[config.mk]
export PLATFORM = ihp-sg13g2
export DESIGN_NAME = bip_control
export DESIGN_NICKNAME = d
export VERILOG_FILES = /design/src/rtl/bip_pkg.sv /design/src/rtl/bip_decoder.sv /design/src/rtl/bip_control.sv
export SDC_FILE = /design/constraint.sdc
export NUM_CORES = 1
export LEC_CHECK = 0
export ABC_AREA = 1
export ABC_CLOCK_PERIOD_IN_PS = 2300
export BUFFER_PORTS_ARGS = -buffer_cell sg13g2_buf_2
export CAP_MARGIN = 20
export CORE_AREA = 24 24 87 90
export DETAILED_ROUTE_END_ITERATION = 16
export DIE_AREA = 0 0 111 114
export PLACE_DENSITY = 0.71
export REMOVE_ABC_BUFFERS = 1
export SLEW_MARGIN = 15
export SYNTH_ARGS = -nofsm -noshare
export SYNTH_HDL_FRONTEND = slang
export SYNTH_SLANG_ARGS = --single-unit
[constraint.sdc]
create_clock -name clk -period 2.3 [get_ports clk]
set_input_delay 0.23 -clock clk [delete_from_list [all_inputs] [get_ports clk]]
set_output_delay 0.23 -clock clk [all_outputs]
set_load 0.005 [all_outputs]
[src/rtl/bip_pkg.sv]
// bip_pkg: shared widths, opcodes, mux encodings and state type for the BIP control unit
package bip_pkg;
  localparam int DEF_OPC_W = 5;
  localparam int DEF_ADDR_W = 11;
  localparam int DEF_INSTR_W = 16;
  localparam logic [4:0] OPC_HLT  = 5'b00000;
  localparam logic [4:0] OPC_STO  = 5'b00001;
  localparam logic [4:0] OPC_LD   = 5'b00010;
  localparam logic [4:0] OPC_LDI  = 5'b00011;
  localparam logic [4:0] OPC_ADD  = 5'b00100;
  localparam logic [4:0] OPC_ADDI = 5'b00101;
  localparam logic [4:0] OPC_SUB  = 5'b00110;
  localparam logic [4:0] OPC_SUBI = 5'b00111;
  localparam logic [1:0] SELA_RAM = 2'b00;
  localparam logic [1:0] SELA_IMM = 2'b01;
  localparam logic [1:0] SELA_ALU = 2'b10;
  localparam logic SELB_RAM = 1'b0;
  localparam logic SELB_IMM = 1'b1;
  typedef enum logic {ST_RUN = 1'b0, ST_HALTED = 1'b1} state_t;
endpackage

[src/rtl/bip_decoder.sv]
// bip_decoder: combinational opcode-to-strobe mapping with HLT and illegal-opcode flags
module bip_decoder
  import bip_pkg::*;
#(
  parameter int OPC_W = DEF_OPC_W
) (
  input  logic [OPC_W-1:0] opc,
  output logic             op,
  output logic [1:0]       sel_a,
  output logic             sel_b,
  output logic             wr_acc,
  output logic             wr_ram,
  output logic             rd_ram,
  output logic             is_hlt,
  output logic             illegal
);
  always_comb begin
    op = 1'b0;
    sel_a = SELA_RAM;
    sel_b = SELB_RAM;
    wr_acc = 1'b0;
    wr_ram = 1'b0;
    rd_ram = 1'b0;
    is_hlt = 1'b0;
    illegal = 1'b0;
    case (opc)
      OPC_HLT: is_hlt = 1'b1;
      OPC_STO: wr_ram = 1'b1;
      OPC_LD: begin
        rd_ram = 1'b1;
        wr_acc = 1'b1;
      end
      OPC_LDI: begin
        sel_a = SELA_IMM;
        wr_acc = 1'b1;
      end
      OPC_ADD, OPC_SUB: begin
        rd_ram = 1'b1;
        op = (opc == OPC_ADD);
        sel_a = SELA_ALU;
        wr_acc = 1'b1;
      end
      OPC_ADDI, OPC_SUBI: begin
        sel_b = SELB_IMM;
        op = (opc == OPC_ADDI);
        sel_a = SELA_ALU;
        wr_acc = 1'b1;
      end
      default: illegal = 1'b1;
    endcase
  end
endmodule

[src/rtl/bip_control.sv]
// bip_control: BIP program counter, run/halt state and qualified datapath strobes.
// Define BIP_CYCLE_COUNT_EN to add a saturating 32-bit cycle_count output.
module bip_control
  import bip_pkg::*;
#(
  parameter int OPC_W = DEF_OPC_W,
  parameter int ADDR_W = DEF_ADDR_W,
  parameter int INSTR_W = DEF_INSTR_W
) (
  input  logic               clk,
  input  logic               reset,
  input  logic [INSTR_W-1:0] instr,
  input  logic               instr_valid,
  output logic [ADDR_W-1:0]  pc_addr,
  output logic [ADDR_W-1:0]  operand,
  output logic               op,
  output logic [1:0]         sel_a,
  output logic               sel_b,
  output logic               wr_acc,
  output logic               wr_ram,
  output logic               rd_ram,
  output logic               halted,
  output logic               illegal
`ifdef BIP_CYCLE_COUNT_EN
  ,
  output logic [31:0]        cycle_count
`endif
);
  state_t state;
  logic go;
  logic d_op, d_sel_b, d_wr_acc, d_wr_ram, d_rd_ram, d_hlt, d_illegal;
  logic [1:0] d_sel_a;
  bip_decoder #(.OPC_W(OPC_W)) u_dec (
    .opc(instr[INSTR_W-1 -: OPC_W]),
    .op(d_op),
    .sel_a(d_sel_a),
    .sel_b(d_sel_b),
    .wr_acc(d_wr_acc),
    .wr_ram(d_wr_ram),
    .rd_ram(d_rd_ram),
    .is_hlt(d_hlt),
    .illegal(d_illegal)
  );
  // reset also gates strobes so nothing writes while the core is being reset
  assign go = (state == ST_RUN) && instr_valid && !reset;
  assign operand = instr[ADDR_W-1:0];
  assign op = go && d_op;
  assign sel_a = go ? d_sel_a : SELA_RAM;
  assign sel_b = go ? d_sel_b : SELB_RAM;
  assign wr_acc = go && d_wr_acc;
  assign wr_ram = go && d_wr_ram;
  assign rd_ram = go && d_rd_ram;
  always_ff @(posedge clk) begin
    if (reset) begin
      pc_addr <= '0;
      state <= ST_RUN;
      halted <= 1'b0;
      illegal <= 1'b0;
    end else begin
      illegal <= go && d_illegal;
      if (go && d_hlt) begin
        state <= ST_HALTED;
        halted <= 1'b1;
      end else if (go) begin
        pc_addr <= pc_addr + ADDR_W'(1);
      end
    end
  end
`ifdef BIP_CYCLE_COUNT_EN
  always_ff @(posedge clk) begin
    if (reset) cycle_count <= '0;
    else if (state == ST_RUN && cycle_count != '1) cycle_count <= cycle_count + 32'd1;
  end
`endif
endmodule

# Word-level counts from Yosys, hierarchy flattened
# Cells that the tools add are included.
[totals] wordCells=40 rom_bits=0 latchBits=0 mem_count=0 ramBits=0 regBits=13
[op_classes] muxes=10 multipliers=0 reduce_logical=17 n_shift=0 n_bitwise=2 n_addsub=1 n_div=0 magnitude_cmp=0 n_eq_ne=7
[ops] cell="$eq 5x3->1 const B" count=4
[ops] cell="$add 11x1->11 const B" count=1
[ops] cell="$eq 5x2->1 const B" count=2
[ops] cell="$logic_and 1x1->1" count=8
[ops] cell="$reduce_or 8->1" count=1
[ops] cell="$mux 1" count=7
[ops] cell="$reduce_or 6->1" count=1
[ops] cell="$eq 5x1->1 const B" count=1
[ops] cell="$logic_not 5->1" count=1
[ops] cell="$pmux 2 s2" count=1
[ops] cell="$reduce_or 2->1" count=2
[ops] cell="$reduce_or 4->1" count=1
[ops] cell="$reduce_or 3->1" count=1
[ops] cell="$mux 2" count=1
[ops] cell="$not 1->1" count=2
[ops] cell="$pmux 1 s2" count=1
[ops] cell="$reduce_and 2->1" count=1
[ops] cell="$logic_not 1->1" count=1

# Logic depth before layout (Yosys ltp)
# Gate-level depths: netlist (run 1).
[logic_depth] ltp_word=6 mapped_depth=10 depth_no_buf=9

# Hierarchy
# Synthesis (run 1) repeated with hierarchy kept, for this count alone.
[unflattened] hier_cells=110 hier_area_um2=1417.0
[modules_own_cells] module="bip_control" n_inst=1 area_per_inst_um2=1290.0 cells_per_inst=93
[modules_own_cells] module="bip_decoder" n_inst=1 area_per_inst_um2=127.0 cells_per_inst=17

# Worst setup path after synthesis (run 1)
# No wires, ideal clock.
[synth_path] path_kind="in2reg" from="input reset" to="register pc_addr[10]" t_arrival_ns=0.946 setup_time_ns=0.119 slack_ns=1.236 cell_stages=9 required_time_ns=2.181 path_cell_list="buf_16 > inv_8 > nand3_1 > inv_1 > o21ai_1 > nor3_2 > nand2_2 > nand2b_2 > nor2b_2"
[synth_via] elab_chain_len=5
[synth_rtl] element="start: declaration" line="bip_control.sv:11" rtl="input logic reset,"
[synth_rtl] element="$logic_not 1->1" line="bip_control.sv:45" rtl="assign go = (state == ST_RUN) && instr_valid && !reset;"
[synth_rtl] element="$logic_and 1x1->1" line="bip_control.sv:45"
[synth_rtl] element="$logic_and 1x1->1" line="bip_control.sv:61" rtl="if (go && d_hlt) begin"
[synth_rtl] element="$not 1->1 (no line)"
[synth_rtl] element="$reduce_and 2->1 (no line)"
[synth_rtl] element="end signal: assignment" line="bip_control.sv:65" rtl="pc_addr <= pc_addr + ADDR_W'(1);"
[synth_rtl] element="end: declaration" line="bip_control.sv:14" rtl="output logic [ADDR_W-1:0] pc_addr,"
# Parallel ways exist; a longest one is shown, timed or not.
# A chain may end at the register's enable or synchronous reset.

# Worst setup path in the final report (run 1)
[layout_path] from="register state" to="output rd_ram"
[layout_via] elab_chain_len=4
[layout_rtl] element="start: declaration" line="bip_control.sv:29" rtl="state_t state;"
[layout_rtl] element="start signal: assignment" line="bip_control.sv:56" rtl="state <= ST_RUN;"
[layout_rtl] element="start signal: assignment" line="bip_control.sv:62" rtl="state <= ST_HALTED;"
[layout_rtl] element="$not 1->1" line="bip_control.sv:45"
[layout_rtl] element="$logic_and 1x1->1 (2 in series)" line="bip_control.sv:45"
[layout_rtl] element="$logic_and 1x1->1" line="bip_control.sv:52" rtl="assign rd_ram = go && d_rd_ram;"
[layout_rtl] element="end: declaration" line="bip_control.sv:21" rtl="output logic rd_ram,"
# No other way between the ends.

==> results of run 1 <==
## power groups by stage
stage / clock (mW) / sequential (mW) / combinational, mW
6_report: 0.0717 / 0.307 / 0.0231
3_3_place_gp: 0 / 0.313 / 0.0222
4_1_cts: 0.0758 / 0.306 / 0.0231
2_1_floorplan: 0 / 0.313 / 0.0108
3_5_place_dp: 0 / 0.313 / 0.0230
5_1_grt: 0.0842 / 0.305 / 0.0260
## cells by family (layout without fill, tap and decap cells)
family                 Yosys count  count (layout)  share of synthesized area
AO/OA/AOI/OAI                    4               4                    0.02639
other                            1              13                   0.005277
buffers and inverters           25              45                     0.1517
flip-flops                      13              13                     0.4631
AND/OR/NAND/NOR                 55              55                     0.3536
## Yosys cell counts, drive strengths merged
| cell | count |
|---|---|
| inv | 13 |
| nor3 | 13 |
| and2 | 2 |
| nand2b | 2 |
| nor2b | 6 |
| nor2 | 19 |
| tiehi | 1 |
| o21ai | 3 |
| nand3 | 3 |
| nand2 | 10 |
| buf | 12 |
| dfrbpq | 13 |
| a21oi | 1 |
## worst register-to-register path, delay by kind of cell (launching register included)
family,cells,stage delay (ns)
and+or+nand+nor,5,0.53
DFF,1,0.20
buffers and inverters,2,0.09
AOI/OAI and AO/OA,1,0.17
## area by class of cell
| cell class | instances | share of cell area |
|---|---|---|
| flip-flops and latches | 13 | 0.3926 |
| tie cells | 13 | 0.05817 |
| clock inverters | 1 | 0.003356 |
| clock buffers | 3 | 0.01678 |
| multi-input cells | 59 | 0.3221 |
| repair buffers | 28 | 0.1555 |
| inverters | 13 | 0.05145 |
## cell usage in the layout, fill, tap and decap left out, drive strengths merged
cell,n
a21oi,1
and2,2
buf,31
dfrbpq,13
inv,14
nand2,10
nand2b,2
nand3,3
nor2,19
nor2b,6
nor3,13
o21ai,3
tiehi,13
## worst max-delay path by stage
| stage | startpoint | endpoint | slack (ns) | cells past startpoint |
|---|---|---|---|---|
| final | state | rd_ram | 1.11 | 6 |
| after global routing | state | rd_ram | 0.94 | 6 |
| after CTS | state | rd_ram | 1.09 | 6 |
| after detailed placement | reset | pc_addr[10] | 1.05 | 9 |
| after global placement | reset | pc_addr[10] | 1.08 | 9 |
| after floorplan | instr[12] | pc_addr[1] | 1.29 | 7 |
## routing by layer
layer	GRT usage	vias to the layer above	share of wire	wire, µm
Metal1	-	353	-	-
Metal2	0.07057	287	0.47	1341
Metal3	0.05797	16	0.51	1440
Metal4	0	0	0.021	59
Metal5	0	-	0	0
## registers in the layout, summed over array words and instances, names as in the netlist
name	cells
state	1
illegal	1
pc_addr	11
## through the flow
step / utilization / power (mW) / worst slack (ns) / cell area [µm²]
after floorplan: - / 0.3240 / 1.291 / 1337
after global placement: 0.4179 / 0.3355 / 1.080 / 1589
after detailed placement: 0.4179 / 0.3364 / 1.046 / 1589
after CTS: 0.4265 / 0.4053 / 1.088 / 1622
after global routing: 0.4265 / 0.4157 / 0.9444 / 1622
final: 0.4265 / 0.4016 / 1.115 / 1622
==> impl_metrics.toml, run 1 <==
[worst_setup_path]
path_buf_inv = 3
r2r_slack_ns = 1.20
r2r-end = "pc_addr[10]"
end_kind = "primary output"
reg2reg_depth = 8
slowest_delay_ns = 0.20
timing.rr.start = "state"
crit_type = "flop to primary output"
worstPathCellList = "inv_1, nand3_1, nor2_1, inv_1, nor3_1, buf_2"
critPathTopFamily = "simple AND/OR/NAND/NOR gates"
path_max_fanout = 4
crit_top_cell = "inv_1"
critPathArrivalTime_ns = 0.96
required_ns = 2.07
cp_slowest_cell = "dfrbpq_1"
worst_setup_path_start_kind = "flop"

[global_route]
gr-total-overflow = 0
grt_pass1_wl_mm = 4.406
grt_pass1_vias = 692
grt_max_degree = 8
grt_util_all_layers = 0.03180
antenna_found_initial = 0

[timing]
slew_viol_final = 0
hold_slack_ns = 0.2375
timing_worst_slew_pin_value_ns = 0.3566
finalCritPeriodShare = 0.5153
setup_viol = 0
drv_fanout = 0
max_slew_margin = 0.8578
period_needed_ns = 1.185
finalHoldViolCount = 0
fin_setup_tns_ns = 0
finClkSkew_ns = 0.002433
timing.fmax_ghz = 0.8437
rsz0062_at_grt = "false"

[detailed_routing]
drc = 0
drtAntennaViolNets = 0
drtPass1Iterations = 4
wl_mm = 2.841
vias = 656
vias_per_cell = 5.046
wl_per_cell_um = 21.85
drt_iter0_drc = 66

[synthesis]
synth_top_area_cell = "dfrbpq_1"
ys_seq_area_frac = 0.4631
netlist_area_um2 = 1375
yosysWarnings = 1
syn_inst = 98
yosys.area.top_type_share = 0.4631
avgSynthCellArea_um2 = 14.03
ys_types = 19
synth_area_leaders = "dfrbpq_1, nor2_1, nor3_1"
yosys_register_bits = 13

[die]
coreArea_um2 = 3803
tap_cells = 0
row_count = 16
floorplan.initialDensity = 0.3616
die_h_um = 114
dieWidth_um = 111
dieArea_um2 = 12650
ioPinCount = 50

[finish]
fillerInstances = 257
n_antenna_cell = 0
area_growth_pct = 17.94
ff_latch_area_um2 = 636.9
nets = 150
layout-drive-gt1-share = 0.3000
multi_input_area_um2 = 522.5
final_cell_count_no_fill = 130

[cts]
clk_path_buf_depth = 2
clkSinkCount = 13
cts_resized = 0
tritoncts = "done"
cts_setup_buffers = 0
numCtsBuffers = 3
holdBufCountCts = 0
clk_pin_slew_ns = 0.07
clockRootBuffer = "buf_2"
htreeDepth = 1
insertion_delay_ns = 0.17

[run]
drv_cap = 0

[min_path]
hold-path-cell-count = 3
min-delay-start = "instr_valid"
hold_end = "illegal"
hp-class = "input port to flop"

[power_and_ir_drop]
p_sw_frac = 0.1474
power_frac_seq = 0.764
clkPwrFrac = 0.178
power.leakage_nw = 139.9
powerDensity_nw_per_um2 = 247.6
p_sw_mw = 0.05919
p_int_mw = 0.3423
irDropWorstVdd_uv = 1317
combPwrFrac = 0.057

[placement]
dp_cells = 126
dp_hpwl_mm = 2.418
io_buffers = 27
gp_congestion = 0.5641

[run_status]
status = "complete, no violations"
(Power assumes the default switching activity.)
==> inputs of run 2 (changes only) <==
--- a/config.mk
+++ b/config.mk
@@ -6,7 +6,7 @@
 export NUM_CORES = 1
 export LEC_CHECK = 0
 export ABC_AREA = 1
-export ABC_CLOCK_PERIOD_IN_PS = 2300
+export ABC_CLOCK_PERIOD_IN_PS = 1200
 export BUFFER_PORTS_ARGS = -buffer_cell sg13g2_buf_2
 export CAP_MARGIN = 20
 export CORE_AREA = 24 24 87 90
==> constraint.sdc (replaced) <==
create_clock -name clk -period 1.2 [get_ports clk]
set_input_delay 0.12 -clock clk [delete_from_list [all_inputs] [get_ports clk]]
set_output_delay 0.12 -clock clk [all_outputs]
set_load 0.005 [all_outputs]
==> impl_metrics.toml, run 2 (same netlist as run 1, synthesis figures left out) <==
[die]
coreArea_um2 = 3803
die_h_um = 114
ioPinCount = 50
dieWidth_um = 111
row_count = 16
tap_cells = 0
floorplan.initialDensity = 0.3616
dieArea_um2 = 12650

[worst_setup_path]
end_kind = "primary output"
r2r-end = "pc_addr[10]"
reg2reg_depth = 8
r2r_slack_ns = 0.13
crit_type = "flop to primary output"
timing.rr.start = "state"
path_max_fanout = 4
worst_setup_path_start_kind = "flop"
critPathArrivalTime_ns = 0.97
critPathLaunch = "state"
required_ns = 1.08

[placement]
io_buffers = 27
placed_area_um2 = 1597
gp_congestion = 0.5781
pre_cts_slack_ns = 0.1125
dp_cells = 127
dp_hpwl_mm = 2.320

[min_path]
min-delay-start = "reset"
hp-class = "input port to flop"
hold_end = "pc_addr[6]"
hold-path-cell-count = 2

[cts]
numCtsBuffers = 3
holdBufCountCts = 0
clkSinkCount = 13
clockRootBuffer = "buf_2"
clk_path_buf_depth = 2
htreeDepth = 1
insertion_delay_ns = 0.17
tritoncts = "done"
clk_pin_slew_ns = 0.07

[detailed_routing]
drt_iter0_drc = 31
vias = 631
wl_metal3_mm = 1.421
drc = 0
drtPass1Iterations = 4
metal4_length_um = 23
vias_per_cell = 4.780
wl_mm = 2.696
wl_per_cell_um = 20.42
drtAntennaViolNets = 0
metal2_length_mm = 1.251

[timing]
drv_fanout = 0
period_needed_ns = 1.090
finalHoldViolCount = 0
worst_slack_ns = 0.1096
timing_worst_slew_pin_value_ns = 0.2634
finClkSkew_ns = 0.002882
timing.fmax_ghz = 0.9171
fin_setup_tns_ns = 0
rsz0062_at_grt = "true"
max_slew_margin = 0.8950
setup_viol = 0
slew_viol_final = 0
finalCritPeriodShare = 0.9086
hold_slack_ns = 0.1478

[finish]
n_antenna_cell = 0
final_common_cell = "buf_2"
fin_area_um2 = 1644
layout_common_cells = "buf_2, nor2_1, inv_1, dfrbpq_1, tiehi"
layout-drive-gt1-share = 0.3106
max_flop_register = "pc_addr"
nets = 152
final_cell_count_no_fill = 132
area_growth_pct = 19.53
reg_top3 = "pc_addr x11, illegal x1, state x1"
final_core_util = 0.4323
largest_register_ffs = 11

[power_and_ir_drop]
powerDensity_nw_per_um2 = 468.9
combPwrFrac = 0.060
irDropWorstVdd_uv = 2183
p_int_mw = 0.6575
p_sw_mw = 0.1132
power_frac_seq = 0.763
p_sw_frac = 0.1469
clkPwrFrac = 0.177
power.leakage_nw = 141.1
totalPowerFinal_mw = 0.7708

[global_route]
antenna_found_initial = 0
grt_util_all_layers = 0.03147
grt_pass1_vias = 671
gr-total-overflow = 0
grt_pass1_wl_mm = 4.262
grt_max_degree = 8

[run_status]
status = "complete, no violations"

[run]
drv_cap = 0
run 2: changes by cell type in the layout (fill, tap and decap cells not counted):
cell | before | now
nand2_1 | 9 | 8
nor2_1 | 18 | 17
nand2_2 | 1 | 2
buf_1 | 1 | 3
nor2_2 | 1 | 2
run 2: worst max-delay path by stage:
stage	slack (ns)	to
2_1_floorplan	0.25	pc_addr[10]
5_1_grt	-0.01	pc_addr[10]
3_5_place_dp	0.11	pc_addr[6]
3_3_place_gp	0.15	pc_addr[10]
4_1_cts	0.08	sel_a[0]
6_report	0.11	op
run 2: layout make-up:
type / instances / area (µm²)
clock buffer: 3 / 27.22
clock inverter: 1 / 5.443
fill: 244 / 2159
inverter: 13 / 83.46
multi-input combinational: 59 / 529.8
sequential: 13 / 636.9
tie: 13 / 94.35
timing repair buffer: 30 / 266.7
run 2: worst max-delay path: stages, from the launching register on:
cell      delay (ns)
dfrbpq_1        0.20
inv_1           0.05
nand3_1         0.14
nor2_2          0.11
inv_1           0.09
nor3_1          0.10
buf_2           0.11
run 2: routing by layer:
metal,part of all wire,vias to the layer above,track usage
Metal1,-,359,-
Metal2,0.46,266,0.06826
Metal3,0.53,6,0.05854
Metal4,0.0085,0,0
Metal5,0,-,0
run 2: what timing repair did:
item	4_1_cts	5_1_grt
resized for setup	0	2
setup buffers	0	1
setup endpoints to repair	0	6
endpoints found under the hold margin	0	0
run 2: power by group through the flow:
stage	Clock [mW]	Combinational (mW)	Sequential (mW)
after global placement	0	0.0436	0.600
after global routing	0.164	0.0528	0.586
after CTS	0.143	0.0447	0.588
after detailed placement	0	0.0447	0.601
after floorplan	0	0.0207	0.600
final	0.136	0.0464	0.588
==> inputs of run 3 (changes only) <==
--- a/config.mk
+++ b/config.mk
@@ -5,14 +5,14 @@
 export SDC_FILE = /design/constraint.sdc
 export NUM_CORES = 1
 export LEC_CHECK = 0
-export ABC_AREA = 1
 export ABC_CLOCK_PERIOD_IN_PS = 1200
 export BUFFER_PORTS_ARGS = -buffer_cell sg13g2_buf_2
 export CAP_MARGIN = 20
 export CORE_AREA = 24 24 87 90
 export DETAILED_ROUTE_END_ITERATION = 16
 export DIE_AREA = 0 0 111 114
-export PLACE_DENSITY = 0.71
+export MAX_ROUTING_LAYER = Metal4
+export PLACE_DENSITY = 0.75
 export REMOVE_ABC_BUFFERS = 1
 export SLEW_MARGIN = 15
 export SYNTH_ARGS = -nofsm -noshare
==> impl_metrics.toml, run 3 <==
[worst_setup_path]
required_ns = 1.08
worstPathCellList = "nor2_2, and3_2, nor2b_2, nor2b_1, buf_2"
path_max_fanout = 5
cp_slowest_cell = "dfrbpq_1"
worst_setup_path_start_kind = "flop"
end_kind = "primary output"
crit_type = "flop to primary output"
slowest_delay_ns = 0.21
critPathArrivalTime_ns = 1.00

[timing]
setup_viol = 0
drv_fanout = 0
worst_slack_ns = 0.08221
timing.fmax_ghz = 0.8946
slew_viol_final = 0
finClkSkew_ns = 0.002395
hold_slack_ns = 0.1220
finalHoldViolCount = 0
finalCritPeriodShare = 0.9315
fin_setup_tns_ns = 0
max_slew_margin = 0.9195
period_needed_ns = 1.118
timing_worst_slew_pin_value_ns = 0.2017

[cts]
numCtsBuffers = 3
tritoncts = "done"
clk_pin_slew_ns = 0.07
clockRootBuffer = "buf_2"
clkSinkCount = 13
insertion_delay_ns = 0.17
htreeDepth = 1
clk_path_buf_depth = 2

[die]
dieWidth_um = 111
die_h_um = 114
ioPinCount = 50
row_count = 16
floorplan.initialDensity = 0.4003
coreArea_um2 = 3803
dieArea_um2 = 12650
tap_cells = 0

[detailed_routing]
vias_per_cell = 5.586
wl_per_cell_um = 23.25
metal2_length_mm = 1.690
wl_mm = 3.092
drtPass1Iterations = 4
wl_metal3_mm = 1.371
drc = 0
drt_iter0_drc = 65
drtAntennaViolNets = 0
vias = 743
metal4_length_um = 30

[global_route]
grt_pass1_vias = 786
grt_util_all_layers = 0.04963
grt_max_degree = 8
grt_pass1_wl_mm = 4.888
gr-total-overflow = 0
antenna_found_initial = 0

[finish]
final_common_cell = "buf_2"
multi_input_area_um2 = 729.4
reg_top3 = "pc_addr x11, illegal x1, state x1"
n_antenna_cell = 0
largest_register_ffs = 11
area_growth_pct = 18.12
fillerInstances = 236
max_flop_register = "pc_addr"
layout-drive-gt1-share = 0.3008
nets = 153
layout_common_cells = "buf_2, nor2_1, dfrbpq_1, tiehi, mux2_1"
ff_latch_area_um2 = 636.9

[synthesis]
syn_inst = 101
ys_seq_area_frac = 0.4184
yosys_register_bits = 13
ys.flop_type = "dfrbpq_1"
yosys.area.top_type_share = 0.4184
ys_types = 22
netlist_area_um2 = 1522
synth_top_area_cell = "dfrbpq_1"
avgSynthCellArea_um2 = 15.07
yosysWarnings = 1
synth_common_cells = "dfrbpq_1, nor2_1, buf_1"
synth_area_leaders = "dfrbpq_1, mux2_1, nor2_1"

[power_and_ir_drop]
irDropWorstVdd_uv = 2174
powerDensity_nw_per_um2 = 433.6
power.leakage_nw = 131.7

[placement]
pre_cts_slack_ns = 0.09972
gp_congestion = 0.6405
io_buffers = 27
dp_hpwl_mm = 2.563

[run_status]
status = "complete, no violations"

[run]
drv_cap = 0

[min_path]
hp-class = "input port to flop"
-- run 3: cell count changes after synthesis, sizes merged, moves of 3 or more --
cell / before / now
nand2: 10 / 5
and2: 2 / 5
inv: 13 / 5
nor4: 0 / 3
mux2: 0 / 8
nor2: 19 / 14
nor3: 13 / 5
a21oi: 1 / 4
buf: 12 / 15
-- run 3: kinds of logic (layout without fill, tap and decap cells) --
logic type,after synthesis,in the layout,synth area share
and+or+nand+nor,52,52,0.3302
AOI/OAI and AO/OA,7,7,0.04172
other,1,13,0.004768
muxes,8,8,0.09535
buffers and inverters,20,40,0.1097
DFF,13,13,0.4184
-- run 3: worst max-delay path, delay by kind of cell (launching register included) --
family	cells	cell delay, ns
DFF	1	0.21
buffers and inverters	1	0.08
and+or+nand+nor	4	0.53
-- run 3: repair_timing --
item                                    CTS  global route
setup buffers                             0             0
hold buffers                              0             0
endpoints found under the setup margin    0             5
resized for setup                         0             5
-- run 3: path summary, 6_finish.rpt --
kind	slack (ns)	end	start	cells after the start
min reg2reg	0.32	state	state	2
min	0.12	pc_addr[0]	reset	2
max reg2reg	0.11	pc_addr[9]	pc_addr[0]	5
max	0.08	rd_ram	state	5
-- run 3: routing by layer --
layer	share of wire	up-vias	global-route usage
Metal1	-	388	-
Metal5	0	-	-
Metal2	0.55	343	0.08446
Metal3	0.44	12	0.06053
Metal4	0.0097	0	0
-- run 3: layout make-up --
cell class | instances | area share
clock buffer | 3 | 0.01514
clock inverter | 1 | 0.003027
inverter | 5 | 0.01514
multi-input combinational | 67 | 0.4057
sequential | 13 | 0.3542
tie | 13 | 0.05247
timing repair buffer | 31 | 0.1544
-- run 3: per-stage QoR --
| step | std cells | util | instance area (µm²) | power, mW |
|---|---|---|---|---|
| 2_1_floorplan | 98 | - | 1470 | 0.6230 |
| 3_3_place_gp | 129 | 0.4590 | 1745 | 0.6488 |
| 3_5_place_dp | 129 | 0.4590 | 1745 | 0.6513 |
| 4_1_cts | 133 | 0.4676 | 1778 | 0.7872 |
| 5_1_grt | 133 | 0.4728 | 1798 | 0.8106 |
| 6_report | 133 | 0.4728 | 1798 | 0.7796 |
-- run 3: where the power goes --
group          switching [mW]  internal (mW)
combinational          0.0296         0.0202
clock                  0.0872         0.0528
sequential            0.00325          0.586
